==> src/rtl/bcd_updown_counter.sv <==
// ============================================================================
// Module   : bcd_updown_counter
// Purpose  : Multi-digit BCD up/down counter with load, enable and terminal count
// Revision : 1.0
// ============================================================================
`default_nettype none

module bcd_updown_counter #(
  parameter int DIGITS = 2
) (
  input  logic                  clk,
  input  logic                  rst_n,
  input  logic                  en,
  input  logic                  up,
  input  logic                  load,
  input  logic [4*DIGITS-1:0]   d,
  input  logic                  clr_err,
  output logic [4*DIGITS-1:0]   q,
  output logic                  tc,
  output logic                  err
);

  localparam int         W         = 4 * DIGITS;
  localparam logic [3:0] MAX_DIGIT = 4'd9;

  logic [W-1:0] q_q, q_d;
  logic         err_q, err_d;

  logic [W-1:0] load_val;
  logic         load_bad;
  logic [W-1:0] step_val;
  logic         ripple;
  logic [3:0]   dig;
  logic         all_max;
  logic         all_zero;

  // Illegal digits are replaced by 0 so the downstream decoder never sees 10-15.
  always_comb begin
    load_val = '0;
    load_bad = 1'b0;
    for (int k = 0; k < DIGITS; k++) begin
      if (d[4*k +: 4] > MAX_DIGIT) begin
        load_bad = 1'b1;
      end else begin
        load_val[4*k +: 4] = d[4*k +: 4];
      end
    end
  end

  always_comb begin
    step_val = q_q;
    ripple   = 1'b1;
    dig      = 4'd0;
    all_max  = 1'b1;
    all_zero = 1'b1;
    for (int k = 0; k < DIGITS; k++) begin
      dig = q_q[4*k +: 4];
      if (dig != MAX_DIGIT) all_max  = 1'b0;
      if (dig != 4'd0)      all_zero = 1'b0;
      if (ripple) begin
        if (up) begin
          if (dig == MAX_DIGIT) begin
            step_val[4*k +: 4] = 4'd0;
          end else begin
            step_val[4*k +: 4] = dig + 4'd1;
            ripple             = 1'b0;
          end
        end else begin
          if (dig == 4'd0) begin
            step_val[4*k +: 4] = MAX_DIGIT;
          end else begin
            step_val[4*k +: 4] = dig - 4'd1;
            ripple             = 1'b0;
          end
        end
      end
    end
  end

  // An illegal load on the same edge as clr_err keeps err set.
  always_comb begin
    q_d   = q_q;
    err_d = err_q;
    if (load) begin
      q_d = load_val;
    end else if (en) begin
      q_d = step_val;
    end
    if (load && load_bad) begin
      err_d = 1'b1;
    end else if (clr_err) begin
      err_d = 1'b0;
    end
  end

  always_ff @(posedge clk) begin
    if (!rst_n) begin
      q_q   <= '0;
      err_q <= 1'b0;
    end else begin
      q_q   <= q_d;
      err_q <= err_d;
    end
  end

  assign q   = q_q;
  assign err = err_q;
  assign tc  = en & ((up & all_max) | (~up & all_zero));

endmodule

`default_nettype wire
==> config.mk <==
export PLATFORM = asap7
export DESIGN_NAME = bcd_updown_counter
export DESIGN_NICKNAME = d
export VERILOG_FILES = /design/src/rtl/bcd_updown_counter.sv
export SDC_FILE = /design/constraint.sdc
export NUM_CORES = 1
export LEC_CHECK = 0
export BUFFER_PORTS_ARGS = -buffer_cell BUFx2_ASAP7_75t_R
export CORE_MARGIN = 1
export CORE_UTILIZATION = 31
export CORNER = TC
export DETAILED_ROUTE_END_ITERATION = 10
export SYNTH_ARGS = -nofsm -noshare
export SYNTH_HDL_FRONTEND = slang
export SYNTH_SLANG_ARGS = --single-unit
==> constraint.sdc <==
# times in ps, capacitances in fF
create_clock -name clk -period 280 [get_ports clk]
set_input_delay 42 -clock clk [delete_from_list [all_inputs] [get_ports clk]]
set_output_delay 42 -clock clk [all_outputs]
set_load 1 [all_outputs]
; ---- Word level (Yosys, flattened, before mapping)
; Index checks and enable logic that the tools add are counted.
[totals]
regBits = 9
elab_cells = 49
output_inout_bits = 10
inputBits = 14
[op_classes]
n_lt_le_gt_ge = 2
mux = 22
bitwise_logic = 5
add_sub_neg = 4
n_eq_ne = 4
n_reduce_logical = 9
[ops]
columns = op, count
row1 = $mux W4, 9
row2 = $mux W8, 2
row3 = $mux W1, 11
row4 = $add A4 B1 Y4 const B, 2
row5 = $eq A4 B4 Y1 const B, 2
row6 = $gt A4 B4 Y1 const B, 2
row7 = $logic_not A4 Y1, 2
row8 = $ne A4 B4 Y1 const B, 2
row9 = $reduce_bool A4 Y1, 2
row10 = $sub A4 B1 Y4 const B, 2
row11 = $reduce_bool A2 Y1, 3
row12 = $and A1 B1 Y1, 3
row13 = $reduce_and A2 Y1, 1
row14 = $logic_and A1 B1 Y1, 1
row15 = $not A1 Y1, 1
row16 = $or A1 B1 Y1, 1

; ---- Longest topological paths before layout
; Gate-level depths: netlist of run 1.
[depth]
depth_word = 6
depth_mapped = 7

; ---- Worst setup path before layout of run 1
; OpenSTA, ideal clock, no wires.
[synth_timing]
path_kind = reg2out
start = register q_q[0], in the netlist q[0]
end = output port tc
path_stages_with_launch = 6
slack_ps = 40.5
arrival_ps = 197.5
path_buffers = 0
path_cell_list = DFFHQNx1 INVx3 AND2x2 AND3x1 AO21x1 AND5x1
[synth_between]
elab_chain_cells = 6
elab_cells_between_ends = 10
[synth_rtl]
columns = item, line_no
row1 = from (decl), 26  ; logic [W-1:0] q_q, q_d;
row2 = from (signal assigned), 101  ; q_q <= q_d;
row3 = $ne A4 B4 Y1 / $reduce_bool A4 Y1 (equally long branches), "58, 59"
row4 = $mux W1 (on tied branches) (2 in a row), "58, 59"
row5 = $and A1 B1 Y1, 108  ; assign tc = en & ((up & all_max) | (~up & all_zero));
row6 = $or A1 B1 Y1 (*), 108
row7 = $and A1 B1 Y1 (*), 108
row8 = to (decl), 19  ; output logic tc,
; Mark *: on every way between the ends. The rest lies on a longest branch, timed or not.

; ---- Worst setup path in the final report of run 1
; Ends and elaborated chain as after synthesis.

==> results of run 1 <==
## cells by family (layout without fill, tap and decap cells)
logic type / count (synthesis) / after routing / share of synthesized area (%)
flip-flops: 9 / 9 / 19.54
AND/OR/NAND/NOR: 45 / 45 / 30.51
buffers and inverters: 25 / 49 / 14.12
AO/OA/AOI/OAI: 38 / 38 / 33.44
XOR/XNOR: 2 / 2 / 2.389
## stage by stage
stage                     std cells  setup slack (ps)   power (W)
after floorplan                 119             40.47  0.00008967
after global placement          183             19.36  0.00009745
after detailed placement        183             16.06  0.00009772
after CTS                       191            -5.766   0.0001282
after global routing            191            -13.95   0.0001328
final                           191            -6.852   0.0001280
## power groups by stage
stage	logic (W)	clock network, W	registers [W]
final	0.0000513	0.0000287	0.0000480
after global routing	0.0000537	0.0000309	0.0000483
after floorplan	0.0000439	0	0.0000458
after CTS	0.0000513	0.0000291	0.0000477
after detailed placement	0.0000486	0	0.0000491
after global placement	0.0000484	0	0.0000491
## cell usage after synthesis (2+ instances only)
cell / n / area, um^2
BUFx2: 5 / 0.3645
BUFx6f: 4 / 0.5832
AOI221x1: 2 / 0.4082
INVx4: 2 / 0.1750
AO221x1: 3 / 0.4374
AOI211x1: 2 / 0.3499
OR2x2: 2 / 0.1750
AND2x2: 8 / 0.6998
OA21x2: 8 / 0.8165
OA211x2: 8 / 0.9331
INVx1: 9 / 0.3937
OR3x1: 7 / 0.6124
AND3x1: 6 / 0.5249
NAND2x1: 7 / 0.6124
AO32x1: 2 / 0.2333
OAI21x1: 2 / 0.2333
AO21x1: 8 / 0.6998
NOR2x1: 8 / 0.6998
DFFHQNx1: 9 / 2.624
OR4x1: 3 / 0.3062
AND4x1: 2 / 0.2041
INVx2: 2 / 0.1166
AOI21x1: 2 / 0.2333
## registers in the layout (all words and copies together) (netlist names)
signal,count
q,8
err,1
## worst register-to-register path: stages (launching register included)
cell and delay, ps:
DFFHQNx1 67, BUFx3 32, AND3x1 17, OA211x2 41, OR3x1 32, OA211x2 35
## routing by layer
metal  vias up  wire, um  track usage (%)
M7           -         0                0
M4          20        19           0.7131
M2         593       113            11.10
M3          63       137            9.367
M6           0         0                0
M5           0        16            2.931
M1         468         -                -
## how the worst max path moves through the flow
| stage | endpoint | slack (ps) | depth (start not counted) |
|---|---|---|---|
| floorplan | tc | 40 | 5 |
| global placement | tc | 19 | 7 |
| detailed placement | tc | 16 | 7 |
| CTS | tc | -6 | 6 |
| global route | tc | -14 | 6 |
| finish | tc | -7 | 6 |
## what timing repair did
item | 4_1_cts | 5_1_grt
hold buffers | 0 | 0
setup endpoints to repair | 1 | 1
resized for setup | 4 | 1
pin swaps | 1 | 0
setup buffers | 4 | 0
## final cells by class
type                            instances  area share [%]
Multi-Input combinational cell         85           54.59
Timing Repair Buffer                   30           13.93
Sequential cell                         9           16.05
Tap cell                               48           8.466
Inverter                               15           5.203
Clock buffer                            4           1.764
==> summary.md, run 1 <==
| Metric | Value |
|---|---|
| Status | `finished with violations` |
| Failing checks | `negative setup slack` |
| Clk pwr share | `between 20% and 30%` |
| Final net count | `~160` |
| Port Buf Inserts | `23` |
| Ports | `24` |
| FF-to-FF path depth | `5` |
| Worst vdd ir | `approximately 1.1 mV` |
| DRC Markers | `0` |
| Vias in the first global route | `1117` |
| Min-delay src | `rst_n` |
| H-tree depth | `1` |
| Crit-path max FO | `3` |
| Starting DRT DRC Count | `52` |
| Post-Route WL | `~290 um` |
| Reg-to-reg setup timing slack | `54 ps` |
| TritonCTS Buffers | `3` |
| Arrival @ worst endpoint | `approximately 240 ps` |
| Final instance area | `16.53 um^2` |
| Reg-to-Reg Start | `q[0]` |
| Reg power frac | `between 30% and 40%` |
| Worst Skew | `around 2.2 ps` |
| Post-synth ARST share | `0%` |
| Register bit total from synthesis | `9` |
| Vias per cell | `approximately 6` |
| RSZ-0062 raised after global routing | `true` |
| Most frequent cells in the layout | `BUFx2 (26), INVx1 (9)` |
| Largest net degree at the start of global routing | `20` |
| Max Clock Freq | `roughly 3.5 GHz` |
| Leakage | `~14 nW` |
| Hold_ws | `30.91 ps` |
| Most common cell after layout, fill and taps aside | `BUFx2` |
| Worst-skew pair later-pin latency | `roughly 39 ps` |
| Row Count | `24` |
| Global Route Usage Sum | `under 10%` |
| Yosys cell types | `31` |
| Rel. slew slack | `approximately three quarters` |
| Setup crit end kind | `output pin` |
| Final setup fails | `1` |
| Starting density of the core | `roughly a third` |
| Placer congestion estimate | `0.4814` |
| Final Critical Period | `approximately 290 ps` |
| CTS tree | `built` |
| Post-Syn Area | `13.43 um^2` |
| Final WS setup | `-6.852 ps` |
| Inserted Diodes | `0` |
| Die width | `roughly 8.6 um` |
| Clock tree buffer depth | `2` |
| Antenna Nets Post-Route | `0` |
| PD cells | `slightly below 8000 mW/mm^2` |
| Worst setup path start | `q[0]` |
| Slew @ Worst Pin | `between 70 and 80 ps` |
| Yosys warnings | `1` |
| Cells after Synth | `approximately 120` |
| Tcrit/Tclk final | `102.4%` |
| Final Hold Vio Count | `0` |
| Post-Syn Nets | `between 100 and 150` |
| Req. time, crit path | `~240 ps` |
| Clk slew on worst S/H paths | `approximately 20 ps` |
| Setup TNS | `-6.852 ps` |
| Post-synthesis sequential area ratio | `between 10% and 20%` |
| Number of buffers and inverters on the critical path | `2` |
| Logic pwr share | `between 40% and 50%` |
| WHS Endpoint | `err` |
| Hpwl dp | `around 220 um` |
| Placed cell area | `roughly 16 um^2` |
| Via count | `around 1100` |
| Max Cap Violations | `0` |
| Worst flop-to-flop path endpoint | `q[4]` |
| Critical path class | `flop to output pin` |
| Hold Crit Depth | `2` |
| Hold Crit Class | `primary input to flop` |
| Drt first pass iters | `2` |
| Clk root buf | `BUFx2` |
| Die footprint | `roughly 74 um^2` |
| Area of the multi-input gates | `~9 um^2` |
| CTS sink count | `9` |
| First-pass GRT wire length | `around 480 um` |
| Die Ht | `between 8 and 9 um` |
| Reg area | `around 2.7 um^2` |
| Share of cells above drive strength 1 | `49.65%` |
| Synthesized area per cell | `0.1128 um^2` |
| Startpoint types | `flop` |
| Util after Layout | `39.05%` |
| Critical Path Slowest Stage Cell | `DFFHQNx1` |
| CP max stage delay | `about 67 ps` |
| Cell family with most CP delay | `simple AND/OR/NAND/NOR gates` |
| Area delta synth->final | `23.13%` |
| Routed length per placed instance | `around 1.5 um` |
| Overflow after GRT | `0` |
| Switching share of total power | `34.37%` |
| Sw power | `roughly 0.000044 W` |
| Fillers | `around 230` |
| Int Power | `around 0.000084 W` |
| Top FF cell, synth | `DFFHQNx1` |
| Core area | `around 42 um^2` |
| CP cell instances | `INVx3 > AND2x4 > AND3x1 > AO21x1 > AND5x1 > BUFx3` |
| Slew Viols, Final | `0` |
(Power assumes the default switching activity.)
==> inputs of run 2 (changes only) <==
==> constraint.sdc (replaced) <==
# times in ps, capacitances in fF
create_clock -name clk -period 300 [get_ports clk]
set_input_delay 45 -clock clk [delete_from_list [all_inputs] [get_ports clk]]
set_output_delay 45 -clock clk [all_outputs]
set_load 1 [all_outputs]
==> summary.md, run 2 (synthesized netlist as in run 1, its figures left out) <==
| Metric | Value |
|---|---|
| Status | `finished, final reports clean` |
| Max Cap Violations | `0` |
| Row Count | `24` |
| M2 Wirelength | `between 100 and 150 um` |
| Routed length per placed instance | `approximately 1.5 um` |
| Startpoint types | `flop` |
| Critical path class | `flop to output pin` |
| M3 Use GR | `under 10%` |
| # hold bufs at CTS | `0` |
| Arrival @ worst endpoint | `249 ps` |
| First-pass GRT wire length | `450 um` |
| Most frequent cells in the layout | `BUFx2 (27), INVx1 (9)` |
| Routed length on M4 | `approximately 23 um` |
| Final Critical Period | `slightly below 300 ps` |
| Worst Skew | `between 1.5 and 2 ps` |
| Starting DRT DRC Count | `18` |
| Port Buf Inserts | `23` |
| Vias in the first global route | `~1000` |
| Vias per cell | `a little over 6` |
| TritonCTS Buffers | `3` |
| Slew @ Worst Pin | `79.12 ps` |
| Fin cells | `186` |
| Largest register FFs | `8` |
| Setup crit end kind | `output pin` |
| Drt first pass iters | `2` |
| Hpwl dp | `217 um` |
| Final setup fails | `0` |
| Global Route Usage Sum | `approximately 4.6%` |
| DRC Markers | `0` |
| PD cells | `7290 mW/mm^2` |
| Most common cell after layout, fill and taps aside | `BUFx2` |
| M2 usage | `under 10%` |
| Core area | `around 42 um^2` |
| Max Clock Freq | `roughly 3.4 GHz` |
| RSZ-0062 raised after global routing | `false` |
| Final Hold Vio Count | `0` |
| Placed cell count | `180` |
| Post-Route WL | `about 280 um` |
| Logic pwr share | `between 30% and 40%` |
| Design Power | `0.0001167 W` |
| Slew Viols, Final | `0` |
| Placer congestion estimate | `between 0.4 and 0.5` |
| Clock tree buffer depth | `2` |
| Inserted Diodes | `0` |
| Ports | `24` |
| Reg power frac | `38.9%` |
| Overflow after GRT | `0` |
| H-tree depth | `1` |
| GR M4 Demand/Resource | `0.9874%` |
| Placed cell area | `roughly 15 um^2` |
| Sw power | `0.00004007 W` |
| Int Power | `between 0.00007 and 0.00008 W` |
| Tcrit/Tclk final | `between 90 and 100%` |
| Starting density of the core | `31.71%` |
| Routed wl M3 | `136 um` |
| CTS sink count | `9` |
| Crit-path max FO | `6` |
| Final instance area | `16.01 um^2` |
| Via count | `~1100` |
| Die width | `roughly 8.6 um` |
| Clk root buf | `BUFx2` |
| Final net count | `around 150` |
| Die footprint | `~74 um^2` |
| Rel. slew slack | `around 75%` |
| Area delta synth->final | `19.22%` |
| Top Usage Layer GRT | `M2` |
| Req. time, crit path | `approximately 260 ps` |
| CTS tree | `built` |
| Clk slew on worst S/H paths | `between 15 and 20 ps` |
| Clk pwr share | `22.6%` |
| Leakage | `roughly 13 nW` |
| Antenna Nets Post-Route | `0` |
| Die Ht | `8.581 um` |
| Switching share of total power | `between 30 and 40%` |
| Share of cells above drive strength 1 | `47.10%` |
| Hold Crit Class | `primary input to flop` |
| Hold_ws | `around 36 ps` |
| Worst-skew pair later-pin latency | `around 39 ps` |
| Largest net degree at the start of global routing | `20` |
| Setup TNS | `0 ps` |
| Worst vdd ir | `roughly 1.2 mV` |
-- run 2: cell count changes in the layout (fill, tap and decap cells not counted) --
cell	before	now
BUFx2	26	27
DFFHQNx1	7	8
BUFx3	8	2
AND2x4	3	2
DFFHQNx2	2	1
AND2x2	6	7
-- run 2: through the flow --
stage	util (%)	worst slack (ps)
detailed placement	36.54	24.20
floorplan	-	57.47
finish	37.81	6.258
CTS	37.60	5.015
global placement	36.54	26.53
global route	37.81	0.4026
-- run 2: area by class of cell --
cell class | count | area (um^2)
Clock buffer | 4 | 0.2916
Fill cell | 215 | 26.33
Inverter | 15 | 0.8602
Multi-Input combinational cell | 85 | 8.967
Sequential cell | 9 | 2.639
Tap cell | 48 | 1.400
Timing Repair Buffer | 25 | 1.852
-- run 2: path summary, 6_finish.rpt --
path / cells after the start / slack [ps] / start / endpoint
hold reg to reg: 2 / 73 / err / err
setup reg to reg: 4 / 63 / q[2] / q[4]
setup / recovery: 6 / 6 / q[0] / tc
hold / removal: 2 / 36 / rst_n / err
-- run 2: routing by layer --
metal	share of wire, %	vias up
M6	0	0
M5	5.7	0
M2	37	598
M3	49	71
M4	8.2	18
M7	0	-
M1	-	458
-- run 2: timing repair --
| item | 4_1_cts | 5_1_grt |
|---|---|---|
| endpoints found under the hold margin | 0 | 0 |
| resized for setup | 2 | 0 |
| setup endpoints to repair | 1 | 1 |
| setup buffers | 1 | 1 |
-- run 2: worst max-delay path: stages, from the launching register on --
cell and delay [ps]:
DFFHQNx2 68, INVx3 12, AND2x4 23, AND3x1 25, AO21x1 18, AND5x1 41, BUFx2 21
-- run 2: power by group through the flow --
stage | registers [W] | logic [W] | clock network, W
2_1_floorplan | 0.0000427 | 0.0000410 | 0
6_report | 0.0000454 | 0.0000450 | 0.0000264
3_3_place_gp | 0.0000468 | 0.0000432 | 0
5_1_grt | 0.0000457 | 0.0000470 | 0.0000278
4_1_cts | 0.0000453 | 0.0000446 | 0.0000265
3_5_place_dp | 0.0000468 | 0.0000434 | 0
==> inputs of run 3 (changes only) <==
--- a/config.mk
+++ b/config.mk
@@ -5,7 +5,7 @@
 export SDC_FILE = /design/constraint.sdc
 export NUM_CORES = 1
 export LEC_CHECK = 0
-export BUFFER_PORTS_ARGS = -buffer_cell BUFx2_ASAP7_75t_R
+export BUFFER_PORTS_ARGS = -buffer_cell BUFx4_ASAP7_75t_R
 export CORE_MARGIN = 1
 export CORE_UTILIZATION = 31
 export CORNER = TC
==> summary.md, run 3 (synthesized netlist as in run 1, its figures left out) <==
| Metric | Value |
|---|---|
| Leakage | `around 15 nW` |
| Largest net degree at the start of global routing | `20` |
| Row Count | `24` |
| Ports | `24` |
| PD cells | `roughly 7200 mW/mm^2` |
| Share of cells above drive strength 1 | `between 40% and 50%` |
| Critical path class | `flop to output pin` |
| Slew @ Worst Pin | `about 79 ps` |
| Max Clock Freq | `between 3 and 4 GHz` |
| Clock tree buffer depth | `2` |
| DRC Markers | `0` |
| Die footprint | `roughly 74 um^2` |
| Crit-path max FO | `3` |
| Vias per cell | `just over 6` |
| Final Critical Period | `295.8 ps` |
| Via count | `1157` |
| Tcrit/Tclk final | `between 90% and 100%` |
| Most frequent cells in the layout | `BUFx4 (22), INVx1 (9)` |
| Inserted Diodes | `0` |
| TritonCTS Buffers | `3` |
| Starting DRT DRC Count | `69` |
| Vias in the first global route | `approximately 1100` |
| CTS sink count | `9` |
| Worst-skew pair later-pin latency | `approximately 40 ps` |
| Largest register FFs | `8` |
| Placer congestion estimate | `0.4848` |
| Routed length per placed instance | `roughly 1.5 um` |
| Port Buf Inserts | `23` |
| Worst Skew | `roughly 2.3 ps` |
| Startpoint types | `flop` |
| Util after Layout | `about two fifths` |
| Hold Crit Class | `primary input to flop` |
| Most common cell after layout, fill and taps aside | `BUFx4` |
| Fillers | `roughly 230` |
| Clk root buf | `BUFx2` |
| Hpwl dp | `approximately 230 um` |
| Die Ht | `roughly 8.6 um` |
| First-pass GRT wire length | `481 um` |
| Worst vdd ir | `between 1 and 1.5 mV` |
| Post-Route WL | `294 um` |
| Area delta synth->final | `27.47%` |
| Final Hold Vio Count | `0` |
| Clk slew on worst S/H paths | `21 ps` |
| Setup crit end kind | `output pin` |
| Status | `finished, final reports clean` |
| Arrival @ worst endpoint | `between 200 and 300 ps` |
| Max Cap Violations | `0` |
| Overflow after GRT | `0` |
| Drt first pass iters | `2` |
| Final setup fails | `0` |
| Core area | `approximately 42 um^2` |
| Starting density of the core | `31.71%` |
| Antenna Nets Post-Route | `0` |
| Final net count | `157` |
| CTS tree | `built` |
| H-tree depth | `1` |
| Global Route Usage Sum | `under 10%` |
| # hold bufs at CTS | `0` |
| Req. time, crit path | `~260 ps` |
| Hold_ws | `35.46 ps` |
| Die width | `~8.6 um` |
| Slew Viols, Final | `0` |
| Rel. slew slack | `between 70% and 80%` |
-- run 3: changes by cell type in the layout (fill, tap and decap cells not counted), sizes merged --
cell  change
BUF       +4
-- run 3: layout make-up --
class	count	area, um^2	share of cell area, %
sequential	9	2.654	15.50
inverter	15	0.8602	5.026
tap	48	1.400	8.177
timing repair buffer	29	2.887	16.87
multi-input combinational	85	9.025	52.73
clock buffer	4	0.2916	1.704
-- run 3: path summary, 6_finish.rpt --
| check | slack, ps | depth (start not counted) | endpoint | from |
|---|---|---|---|---|
| worst max register to register | 58 | 6 | q[4] | q[0] |
| worst min register to register | 73 | 2 | err | err |
| worst max-delay path | 4 | 6 | tc | q[0] |
| worst min-delay path | 35 | 2 | err | rst_n |
-- run 3: where the power goes --
part | switching [W] | internal, W | leakage [nW]
Sequential | 0.00000575 | 0.0000392 | 2.14
Combinational | 0.0000219 | 0.0000289 | 12.6
Clock | 0.0000143 | 0.0000135 | 0.273
Total | 0.0000419 | 0.0000816 | 15.0
-- run 3: stage by stage --
step	total power (W)	TNS (ps)	instance area [um^2]	setup slack, ps	std cells
finish	0.0001235	0	17.12	4.248	190
global route	0.0001275	-0.5022	17.12	-0.5022	190
CTS	0.0001234	0	17.01	2.640	189
detailed placement	0.00009429	0	16.23	19.56	181
global placement	0.00009410	0	16.23	22.21	181
floorplan	0.00008370	0	13.43	57.47	119
-- run 3: what timing repair did --
item,4_1_cts,5_1_grt
resized for setup,4,1
hold endpoints to repair,0,0
setup buffers,4,1
setup endpoints to repair,1,1
-- run 3: metal layers --
layer / up-vias / track usage, % / wire, um
M1: 466 / - / -
M2: 613 / 10.41 / 116
M3: 59 / 9.241 / 138
M4: 19 / 1.207 / 17
M5: 0 / 3.276 / 21
M6: 0 / 0 / 0
M7: - / 0 / 0
-- run 3: critical path, cell delays in order, from the launching register on --
cell      delay (ps)
DFFHQNx2          71
INVx3             14
AND2x4            20
AND3x1            24
AO21x1            19
AND5x1            44
BUFx4f            20
